## config.mk

```make
export PLATFORM = ihp-sg13g2
export DESIGN_NAME = pix_cfg_sequencer
export DESIGN_NICKNAME = d
export VERILOG_FILES = /design/src/rtl/pix_cfg_pkg.sv /design/src/rtl/pix_cfg_phase_timer.sv /design/src/rtl/pix_cfg_sequencer.sv
export SDC_FILE = /design/constraint.sdc
export NUM_CORES = 1
export LEC_CHECK = 0
export ABC_AREA = 1
export BUFFER_PORTS_ARGS = -buffer_cell sg13g2_buf_4
export CAP_MARGIN = 25
export CORE_ASPECT_RATIO = 0.9
export CORE_MARGIN = 22
export CORE_UTILIZATION = 45
export DETAILED_ROUTE_END_ITERATION = 6
export GPL_TIMING_DRIVEN = 0
export MAX_ROUTING_LAYER = Metal4
export PLACE_DENSITY = 0.66
export SLEW_MARGIN = 20
export SYNTH_ARGS = -nofsm -noshare
export SYNTH_HDL_FRONTEND = slang
export SYNTH_SLANG_ARGS = --single-unit
```

## constraint.sdc

```tcl
create_clock -name spi_clk -period 1.15 [get_ports spi_clk]
set_input_delay 0.0575 -clock spi_clk [delete_from_list [all_inputs] [get_ports spi_clk]]
set_output_delay 0.0575 -clock spi_clk [all_outputs]
set_load 0.03 [all_outputs]
```

## src/rtl/pix_cfg_pkg.sv

```systemverilog
// rtl/pix_cfg_pkg.sv - shared state encoding, register indices and word size for the pixel config sequencer.
package pix_cfg_pkg;

  typedef enum logic [1:0] {
    IDLE  = 2'd0,
    SH_LO = 2'd1,
    SH_HI = 2'd2,
    LOAD  = 2'd3
  } cfg_state_e;

  localparam logic [2:0] IDX_FRAME = 3'b000;
  localparam logic [2:0] IDX_CFG   = 3'b001;
  localparam logic [2:0] IDX_RB    = 3'b110;
  localparam logic [2:0] IDX_PUSH  = 3'b111;

  localparam int CFG_BITS = 6;

endpackage

```

## src/rtl/pix_cfg_phase_timer.sv

```systemverilog
// rtl/pix_cfg_phase_timer.sv - down-counter timing one shift half-period or the load pulse.
module pix_cfg_phase_timer #(
  parameter int W = 8
) (
  input  logic         spi_clk,
  input  logic         rst,
  input  logic         load,
  input  logic [W-1:0] load_val,
  input  logic         run,
  output logic         expire
);

  logic [W-1:0] cnt;

  // cnt holds the cycles remaining after the current one; expire marks the last cycle of a phase.
  always_ff @(posedge spi_clk) begin
    if (rst) begin
      cnt <= '0;
    end else if (load) begin
      cnt <= load_val - W'(1);
    end else if (run && cnt != '0) begin
      cnt <= cnt - W'(1);
    end
  end

  assign expire = run && (cnt == '0);

endmodule

```

## src/rtl/pix_cfg_sequencer.sv

```systemverilog
// rtl/pix_cfg_sequencer.sv - serialises double-column config words onto the pixel chain and strobes the latch.
// Optional readback accumulator (rb_word/rb_valid) is built when PIX_CFG_READBACK_EN is defined.
module pix_cfg_sequencer
  import pix_cfg_pkg::*;
#(
  parameter int NUM_DCOL = 64,
  parameter int HALF_PER = 2,
  parameter int LOAD_CYC = 4
) (
  input  logic       spi_clk,
  input  logic       rst,
  input  logic       wr_en,
  input  logic [2:0] index,
  input  logic [7:0] data_in,
  input  logic       config_en,
  input  logic       chain_do,
  output logic       cfg_sdi,
  output logic       cfg_sclk,
  output logic       cfg_load,
  output logic       config_do,
  output logic       busy,
  output logic [7:0] col_cnt,
  output logic       frame_done,
`ifdef PIX_CFG_READBACK_EN
  output logic       overrun,
  output logic [5:0] rb_word,
  output logic       rb_valid
`else
  output logic       overrun
`endif
);

  localparam logic [7:0] NUM_DCOL8 = 8'(NUM_DCOL);
  localparam logic [7:0] HALF_PER8 = 8'(HALF_PER);
  localparam logic [7:0] LOAD_CYC8 = 8'(LOAD_CYC);

  cfg_state_e state;
  logic [5:0] sr;
  logic [2:0] bit_cnt;
  logic       hi_first;
  logic       commit_pend;

  logic       frame_wr, commit_wr, room, last_bit;
  logic       take_cfg, go_load;
  logic       tmr_load, tmr_expire;
  logic [7:0] tmr_val;
  logic       unused_bits;

  assign unused_bits = &{1'b0, data_in[7:6]};

  always_comb begin
    frame_wr  = wr_en && (index == IDX_FRAME) && data_in[0];
    commit_wr = wr_en && (index == IDX_PUSH);
    room      = col_cnt < NUM_DCOL8;
    last_bit  = bit_cnt == 3'(CFG_BITS - 1);
    // A frame start in IDLE takes the whole cycle; everything else on that cycle is ignored.
    take_cfg  = (state == IDLE) && !frame_wr && config_en && room;
    go_load   = (state == IDLE) && !frame_wr && !room && (commit_pend || commit_wr);
    tmr_load  = take_cfg || go_load ||
                (tmr_expire && (state == SH_LO || (state == SH_HI && !last_bit)));
    tmr_val   = go_load ? LOAD_CYC8 : HALF_PER8;
  end

  pix_cfg_phase_timer #(.W(8)) u_timer (
    .spi_clk  (spi_clk),
    .rst      (rst),
    .load     (tmr_load),
    .load_val (tmr_val),
    .run      (state != IDLE),
    .expire   (tmr_expire)
  );

  always_ff @(posedge spi_clk) begin
    if (rst) begin
      state       <= IDLE;
      sr          <= '0;
      bit_cnt     <= '0;
      hi_first    <= 1'b0;
      commit_pend <= 1'b0;
      cfg_sdi     <= 1'b0;
      cfg_sclk    <= 1'b0;
      cfg_load    <= 1'b0;
      config_do   <= 1'b0;
      busy        <= 1'b0;
      col_cnt     <= '0;
      frame_done  <= 1'b0;
      overrun     <= 1'b0;
`ifdef PIX_CFG_READBACK_EN
      rb_word     <= '0;
      rb_valid    <= 1'b0;
`endif
    end else begin
`ifdef PIX_CFG_READBACK_EN
      rb_valid <= 1'b0;
`endif
      case (state)
        IDLE: begin
          if (frame_wr) begin
            col_cnt     <= '0;
            frame_done  <= 1'b0;
            overrun     <= 1'b0;
            commit_pend <= 1'b0;
          end else begin
            if (commit_pend) begin
              commit_pend <= 1'b0;
              if (room) overrun <= 1'b1;
            end
            if (config_en && !room) overrun <= 1'b1;
            if (commit_wr) begin
              if (take_cfg) commit_pend <= 1'b1;
              else if (room) overrun <= 1'b1;
            end
            if (take_cfg) begin
              sr      <= data_in[5:0];
              bit_cnt <= '0;
              cfg_sdi <= data_in[5];
              busy    <= 1'b1;
              state   <= SH_LO;
            end
            if (go_load) begin
              cfg_load <= 1'b1;
              busy     <= 1'b1;
              state    <= LOAD;
            end
          end
        end

        SH_LO: begin
          if (config_en || frame_wr) overrun <= 1'b1;
          if (commit_wr) commit_pend <= 1'b1;
          if (tmr_expire) begin
            cfg_sclk <= 1'b1;
            hi_first <= 1'b1;
            state    <= SH_HI;
          end
        end

        SH_HI: begin
          if (config_en || frame_wr) overrun <= 1'b1;
          if (commit_wr) commit_pend <= 1'b1;
          hi_first <= 1'b0;
          if (hi_first) begin
            config_do <= chain_do;
`ifdef PIX_CFG_READBACK_EN
            rb_word   <= {rb_word[4:0], chain_do};
`endif
          end
          if (tmr_expire) begin
            cfg_sclk <= 1'b0;
            bit_cnt  <= bit_cnt + 3'd1;
            if (last_bit) begin
              cfg_sdi <= 1'b0;
              busy    <= 1'b0;
              if (col_cnt != NUM_DCOL8) col_cnt <= col_cnt + 8'd1;
`ifdef PIX_CFG_READBACK_EN
              rb_valid <= 1'b1;
`endif
              state   <= IDLE;
            end else begin
              sr      <= {sr[4:0], 1'b0};
              cfg_sdi <= sr[4];
              state   <= SH_LO;
            end
          end
        end

        LOAD: begin
          if (config_en || frame_wr || commit_wr) overrun <= 1'b1;
          if (tmr_expire) begin
            cfg_load   <= 1'b0;
            busy       <= 1'b0;
            frame_done <= 1'b1;
            state      <= IDLE;
          end
        end

        default: state <= IDLE;
      endcase
`ifdef PIX_CFG_READBACK_EN
      if (wr_en && index == IDX_RB && data_in[0]) rb_word <= '0;
`endif
    end
  end

endmodule

```

==> impl_metrics.tcl, run 1 <==
set metrics [dict create \
    number_of_global_route_vias_before_repair 2149 \
    numPlacedInstances 348 \
    drive_gt1_share_pct 28.78 \
    post_synthesis_register_bit_count 35 \
    post_layout_nonfiller_instances 410 \
    number_of_drc_violations_after_detailed_routing 0 \
    root_buffer "buf_4" \
    timing.max_slew.rel_slack_pct 90.80 \
    core-area_sq_um 7983 \
    tritoncts_clock_tree "built" \
    worstPathMaxFanout 4 \
    die-width_microns 140.2 \
    grt_antenna_before_repair 0 \
    vdd.ir_drop.worst_uv 13850 \
    report.final.slew_viol_count 0 \
    cts_num_sinks 35 \
    fin_ws_ns -0.007893 \
    grt_util_all_layers_pct 8.744 \
    timing.critical_path.required_ns 1.26 \
    detailedPlacementHpwl_microns 5656 \
    wire_length_of_the_first_global_routing_pass_microns 12850 \
    dr_top_layer "Metal4" \
    port-buffer-count 27 \
    num_rows 22 \
    tritoncts.num_buffers 9 \
    cellPowerDensity_nw_per_um2 963.8 \
    endpoint_kind "flop" \
    die_h_microns 130.6 \
    route.detailed.wl_per_inst_microns 20.38 \
    synthDominantCellAreaShare_pct 45.76 \
    num_vias 2139 \
    clock_tree_skew_after_final_layout_ns 0.003492 \
    flow.area_growth_from_synthesis_pct 40.29 \
    antenna_cells_inserted 0 \
    final_period_minus_worst_setup_slack_ns 1.158 \
    finish.net_count 423 \
    dr.pass1.iters 4 \
    hold_class "primary input to flop" \
    crit_path_start_kind "flop" \
    cts.clk_slew.worst_paths_ns 0.04 \
    post_synth_main_area_contributors "dfrbpq_1 46%, nand2_1 11%, nor2_1 8.1%, a21oi_1 7.7%, inv_1 3.9%" \
    h-tree-depth 3 \
    synthCells 281 \
    metal4_length_microns 211 \
    cap_violations 0 \
    synth.largest_area_cell "dfrbpq_1" \
    synth.distinct_cells 29 \
    detail_route.vias_per_cell 5.217 \
    metal3_length_microns 3773 \
    mostFrequentLayoutCell "buf_1" \
    synth.yosys.warnings 1 \
    detailedRoute.firstIterationViolations 114 \
    status "finished, violations left" \
    power.total_uw 5066 \
    cp_data_arrival_time_ns 1.26 \
    max_slew.worst_pin.slew_ns 0.2306 \
    mostFrequentLayoutCells "42 x buf_1, 41 x nand2_1, 39 x buf_4, 35 x tiehi, 30 x inv_1" \
    power.static_leakage_uw 0.1961 \
    floorplan.initialDensity_pct 46.93 \
    top_level_ports 31 \
    grt_start_max_net_pins 9 \
    drt_wl_total_microns 8357 \
    timing.setup.critical_path_class "flop to flop" \
    max_clock_freq_mhz 863.6 \
    fanout_violations 0 \
    cts-root-to-sink-buffers 2 \
    floorplan.die_area_sq_um 18300 \
    tap-cell-count 0 \
    failed_checks "setup timing" \
    hold_buffers 0 \
    postRouteAntennaNets 0 \
    rsz_0062_raised_after_global_routing "yes" \
    ys_seq_area_share_pct 45.76 \
    avgSynthCellArea_sq_um 13.33 \
    grt_overflow_total 0 \
    timing.final.crit_share_pct 100.7 \
    synth_area_sq_um 3747 \
    clock_network_latency_to_the_later_pin_of_the_worst_skew_pair_ns 0.23 \
    final-hold-violation-count 0 \
    setup-violations-final 4 \
    gp_congestion 0.6363 \
    wl_metal2_microns 4372 \
]
## cell type report
| type | count | area [sq um] |
|---|---|---|
| Clock buffer | 9 | 130.6 |
| Buffer | 5 | 39.92 |
| Tie cell | 35 | 254.0 |
| Fill cell | 429 | 2727 |
| Sequential cell | 35 | 1729 |
| Inverter | 31 | 190.5 |
| Clock inverter | 5 | 27.22 |
| Timing Repair Buffer | 81 | 914.5 |
| Multi-Input combinational cell | 209 | 1970 |
## critical path: stages, from the launching register on
cell	delay, ns
dfrbpq_2	0.19
nor2_2	0.06
nand3_1	0.08
buf_4	0.10
buf_1	0.09
nand2b_1	0.14
nor2_1	0.08
nor2_1	0.06
o21ai_1	0.13
a21oi_1	0.09
## where the power goes
| group | switching, uW | internal [uW] | total [uW] |
|---|---|---|---|
| Combinational | 1280 | 1010 | 2280 |
| Sequential | 123 | 2060 | 2180 |
| Clock | 303 | 299 | 602 |
| Total | 1700 | 3360 | 5070 |
## flip-flops by register name, indices dropped and copies added (netlist names)
| register | count |
|---|---|
| config_do | 1 |
| commit_pend | 1 |
| overrun | 1 |
| bit_cnt | 3 |
| frame_done | 1 |
| cfg_load | 1 |
| state | 2 |
| col_cnt | 8 |
| sr | 5 |
| cfg_sdi | 1 |
| cfg_sclk | 1 |
| u_timer.cnt | 8 |
| hi_first | 1 |
| busy | 1 |
## metrics by stage
stage,TNS [ns],area [sq um],hold WS (ns),utilization (%),setup WS (ns)
3_5_place_dp,-8.237,4431,0.2926,55.50,-0.3459
2_1_floorplan,0,3995,0.2125,-,0.007970
3_3_place_gp,-6.246,4387,0.2859,54.95,-0.2661
4_1_cts,-0.02560,4977,0.06561,62.34,-0.01642
5_1_grt,-2.035,5256,0.06191,65.84,-0.1098
6_report,-0.01961,5256,0.07260,65.84,-0.007893
## cells in the mapped netlist
library cell	number
a21oi_1	32
a221oi_1	1
a22oi_1	1
and2_1	2
and3_1	1
buf_1	4
buf_2	1
dfrbpq_1	35
inv_1	27
inv_2	3
inv_4	1
nand2_1	56
nand2_2	2
nand2b_1	3
nand2b_2	1
nand3_1	15
nand3b_1	1
nand4_1	9
nor2_1	42
nor2_2	7
nor2b_1	8
nor2b_2	1
nor3_1	10
nor3_2	1
nor4_1	2
o21ai_1	9
or2_1	1
tiehi	1
xnor2_1	4
## logic make-up after synthesis
kind of cell / synth area share, %
other: 0.1937
AO/OA/AOI/OAI: 10.60
AND/OR/NAND/NOR: 36.08
XOR/XNOR: 1.550
buffers and inverters: 5.811
flip-flops: 45.76
## routing by layer
layer / vias up / global-route usage, %
Metal4: 0 / 0.1004
Metal2: 929 / 14.74
Metal1: 1170 / -
Metal5: - / -
Metal3: 40 / 10.78
## timing repair
| action | 4_1_cts | 5_1_grt |
|---|---|---|
| pin swaps | 15 | 21 |
| setup buffers | 32 | 16 |
| resized for setup | 32 | 36 |
| setup endpoints to repair | 34 | 32 |
## worst paths after layout
kind	startpoint	endpoint	slack, ns	cells after the start
hold / removal	chain_do	config_do	0.07	3
setup / recovery	u_timer.cnt[0]	u_timer.cnt[6]	-0.008	9
setup reg to reg	u_timer.cnt[0]	u_timer.cnt[6]	-0.008	9
hold reg to reg	config_do	config_do	0.30	2
(Power assumes the default switching activity.)
==> run 2, diff against run 1 <==
PLACE_DENSITY = 0.78   (was 0.66)
==> run 2 against run 1 <==
The flow still finishes with violations (setup timing); critical path type unchanged; first-iteration DRC count grew 45%; largest cell class unchanged; flip-flop and latch count stayed put; design area is 2.9% higher; routed wire length increased by 9.2%; via count is 12% higher; worst setup slack worse by 0.086 ns; total power is 2.8% higher; clock skew increased by 0.0053 ns; utilization up 1.9 points; hold slack improved by 0.0025 ns; die area is the same.
==> impl_metrics.tcl, run 2 (synthesis results as in run 1) <==
set metrics [dict create \
    placedInstanceArea_sq_um 4431 \
    cp_data_arrival_time_ns 1.36 \
    floorplan.die_area_sq_um 18300 \
    timing.setup.tns_ns -1.126 \
    grt_overflow_total 0 \
    antenna_cells_inserted 0 \
    cap_violations 0 \
    cts_num_sinks 35 \
    drt_wl_total_microns 9122 \
    hold_depth 3 \
    wl_metal2_microns 4385 \
    number_of_drc_violations_after_detailed_routing 0 \
    rsz_0062_raised_after_global_routing "yes" \
    worst_r2r_path_depth 10 \
    hold_class "primary input to flop" \
    dr_top_layer "Metal4" \
    top_level_ports 31 \
    timing.max_slew.rel_slack_pct 90.07 \
    numPlacedInstances 348 \
    hold_buffers 0 \
    mostFrequentLayoutCell "buf_1" \
    route.detailed.wl_per_inst_microns 21.41 \
    core-area_sq_um 7983 \
    num_vias 2389 \
    worst_hold_slack_ns 0.07506 \
    root_buffer "buf_4" \
    failed_checks "setup timing" \
    postRouteAntennaNets 0 \
    timing.setup.critical_path_class "flop to flop" \
    detail_route.vias_per_cell 5.608 \
    tritoncts.num_buffers 9 \
    mostFrequentLayoutCells "55 x buf_1, 41 x nand2_1, 40 x buf_4, 35 x tiehi, 29 x nor2_1" \
    report.final.slew_viol_count 0 \
    metal4_length_microns 716 \
    h-tree-depth 3 \
    largest_registers "col_cnt (8), u_timer.cnt (8), sr (5)" \
    grt_start_max_net_pins 9 \
    finish.net_count 437 \
    fanout_violations 0 \
    cts-root-to-sink-buffers 2 \
    grt_antenna_before_repair 0 \
    max_slew.worst_pin.slew_ns 0.2489 \
    wire_length_of_the_first_global_routing_pass_microns 12830 \
    fin_ws_ns -0.09421 \
    number_of_global_route_vias_before_repair 2140 \
    dr.pass1.iters 4 \
    clock_tree_skew_after_final_layout_ns 0.008767 \
    power.static_leakage_uw 0.1989 \
    status "finished, violations left" \
    worstReg2RegEnd "sr[1]" \
    flow.area_growth_from_synthesis_pct 44.41 \
    post_layout_nonfiller_instances 426 \
    fillCellCount 382 \
    grt_util_all_layers_pct 8.675 \
    floorplan.initialDensity_pct 46.93 \
    final-hold-violation-count 0 \
    clock_network_latency_to_the_later_pin_of_the_worst_skew_pair_ns 0.24 \
    setup-violations-final 25 \
    min_from "chain_do" \
    num_rows 22 \
    reg2reg_slack_ns -0.09 \
    drive_gt1_share_pct 30.05 \
    timing.final.crit_share_pct 108.2 \
    endpoint_kind "flop" \
    port-buffer-count 27 \
    gp_congestion 0.6256 \
    r2r-start "state[0]" \
    final_period_minus_worst_setup_slack_ns 1.244 \
    worst_slack_placed_ns -0.3484 \
    timing.critical_path.required_ns 1.27 \
    die_h_microns 130.6 \
    cp-startpoint "state[0]" \
    die-width_microns 140.2 \
    worstPathMaxFanout 7 \
    detailedRoute.firstIterationViolations 165 \
    tritoncts_clock_tree "built" \
    final_cell_area_sq_um 5411 \
    vdd.ir_drop.worst_uv 16090 \
    metal3_length_microns 4021 \
    detailedPlacementHpwl_microns 5573 \
    tap-cell-count 0 \
    whs_endpoint "config_do" \
    max_clock_freq_mhz 803.7 \
    crit_path_start_kind "flop" \
    cts.clk_slew.worst_paths_ns 0.05 \
    cellPowerDensity_nw_per_um2 962.3 \
]
[run 2: final cells by class]
cell class	instances	area, sq um	area share (%)
inverters	31	197.8	3.655
clock inverters	5	27.22	0.5030
repair buffers	95	1027	18.98
multi-input cells	209	1987	36.72
plain buffers	5	39.92	0.7378
clock buffers	11	145.2	2.683
tie cells	35	254.0	4.695
flip-flops and latches	35	1733	32.03
[run 2: worst max-delay path, stage by stage, from the launching register on]
cell and delay (ns):
dfrbpq_2 0.21, nor2_2 0.09, buf_8 0.10, nand4_1 0.14
nand2_1 0.09, buf_2 0.12, buf_8 0.09, buf_1 0.08
nand4_1 0.10, nand2_1 0.06, nor2_2 0.04
[run 2: timing repair]
item	in CTS	in global routing
setup buffers	32	32
pin swaps	18	41
gates resized for setup	35	43
setup endpoints to repair	34	29
endpoints found under the hold margin	0	0
[run 2: power breakdown]
group	switching, uW	internal (uW)	total (uW)
clock network	316	319	635
logic	1320	1070	2390
registers	125	2060	2180
[run 2: worst max path at each step]
stage                 end  slack (ns)  cells after the start
6_report            sr[1]       -0.09                     10
5_1_grt             sr[1]       -0.16                     10
4_1_cts        bit_cnt[0]       -0.02                     10
3_5_place_dp   col_cnt[7]       -0.35                      9
3_3_place_gp        sr[1]       -0.24                      7
2_1_floorplan  col_cnt[7]       0.008                      8
[run 2: metal layers]
layer,track usage [%],up-vias
Metal1,-,1195
Metal2,14.96,1063
Metal3,10.37,131
Metal4,0.1757,0
Metal5,-,-
[run 2: through the flow]
| step | util [%] | power [uW] |
|---|---|---|
| after global placement | 54.95 | 3592 |
| after detailed placement | 55.50 | 3658 |
| after floorplan | - | 3250 |
| after global routing | 67.77 | 5510 |
| after CTS | 62.66 | 4677 |
| final | 67.77 | 5206 |
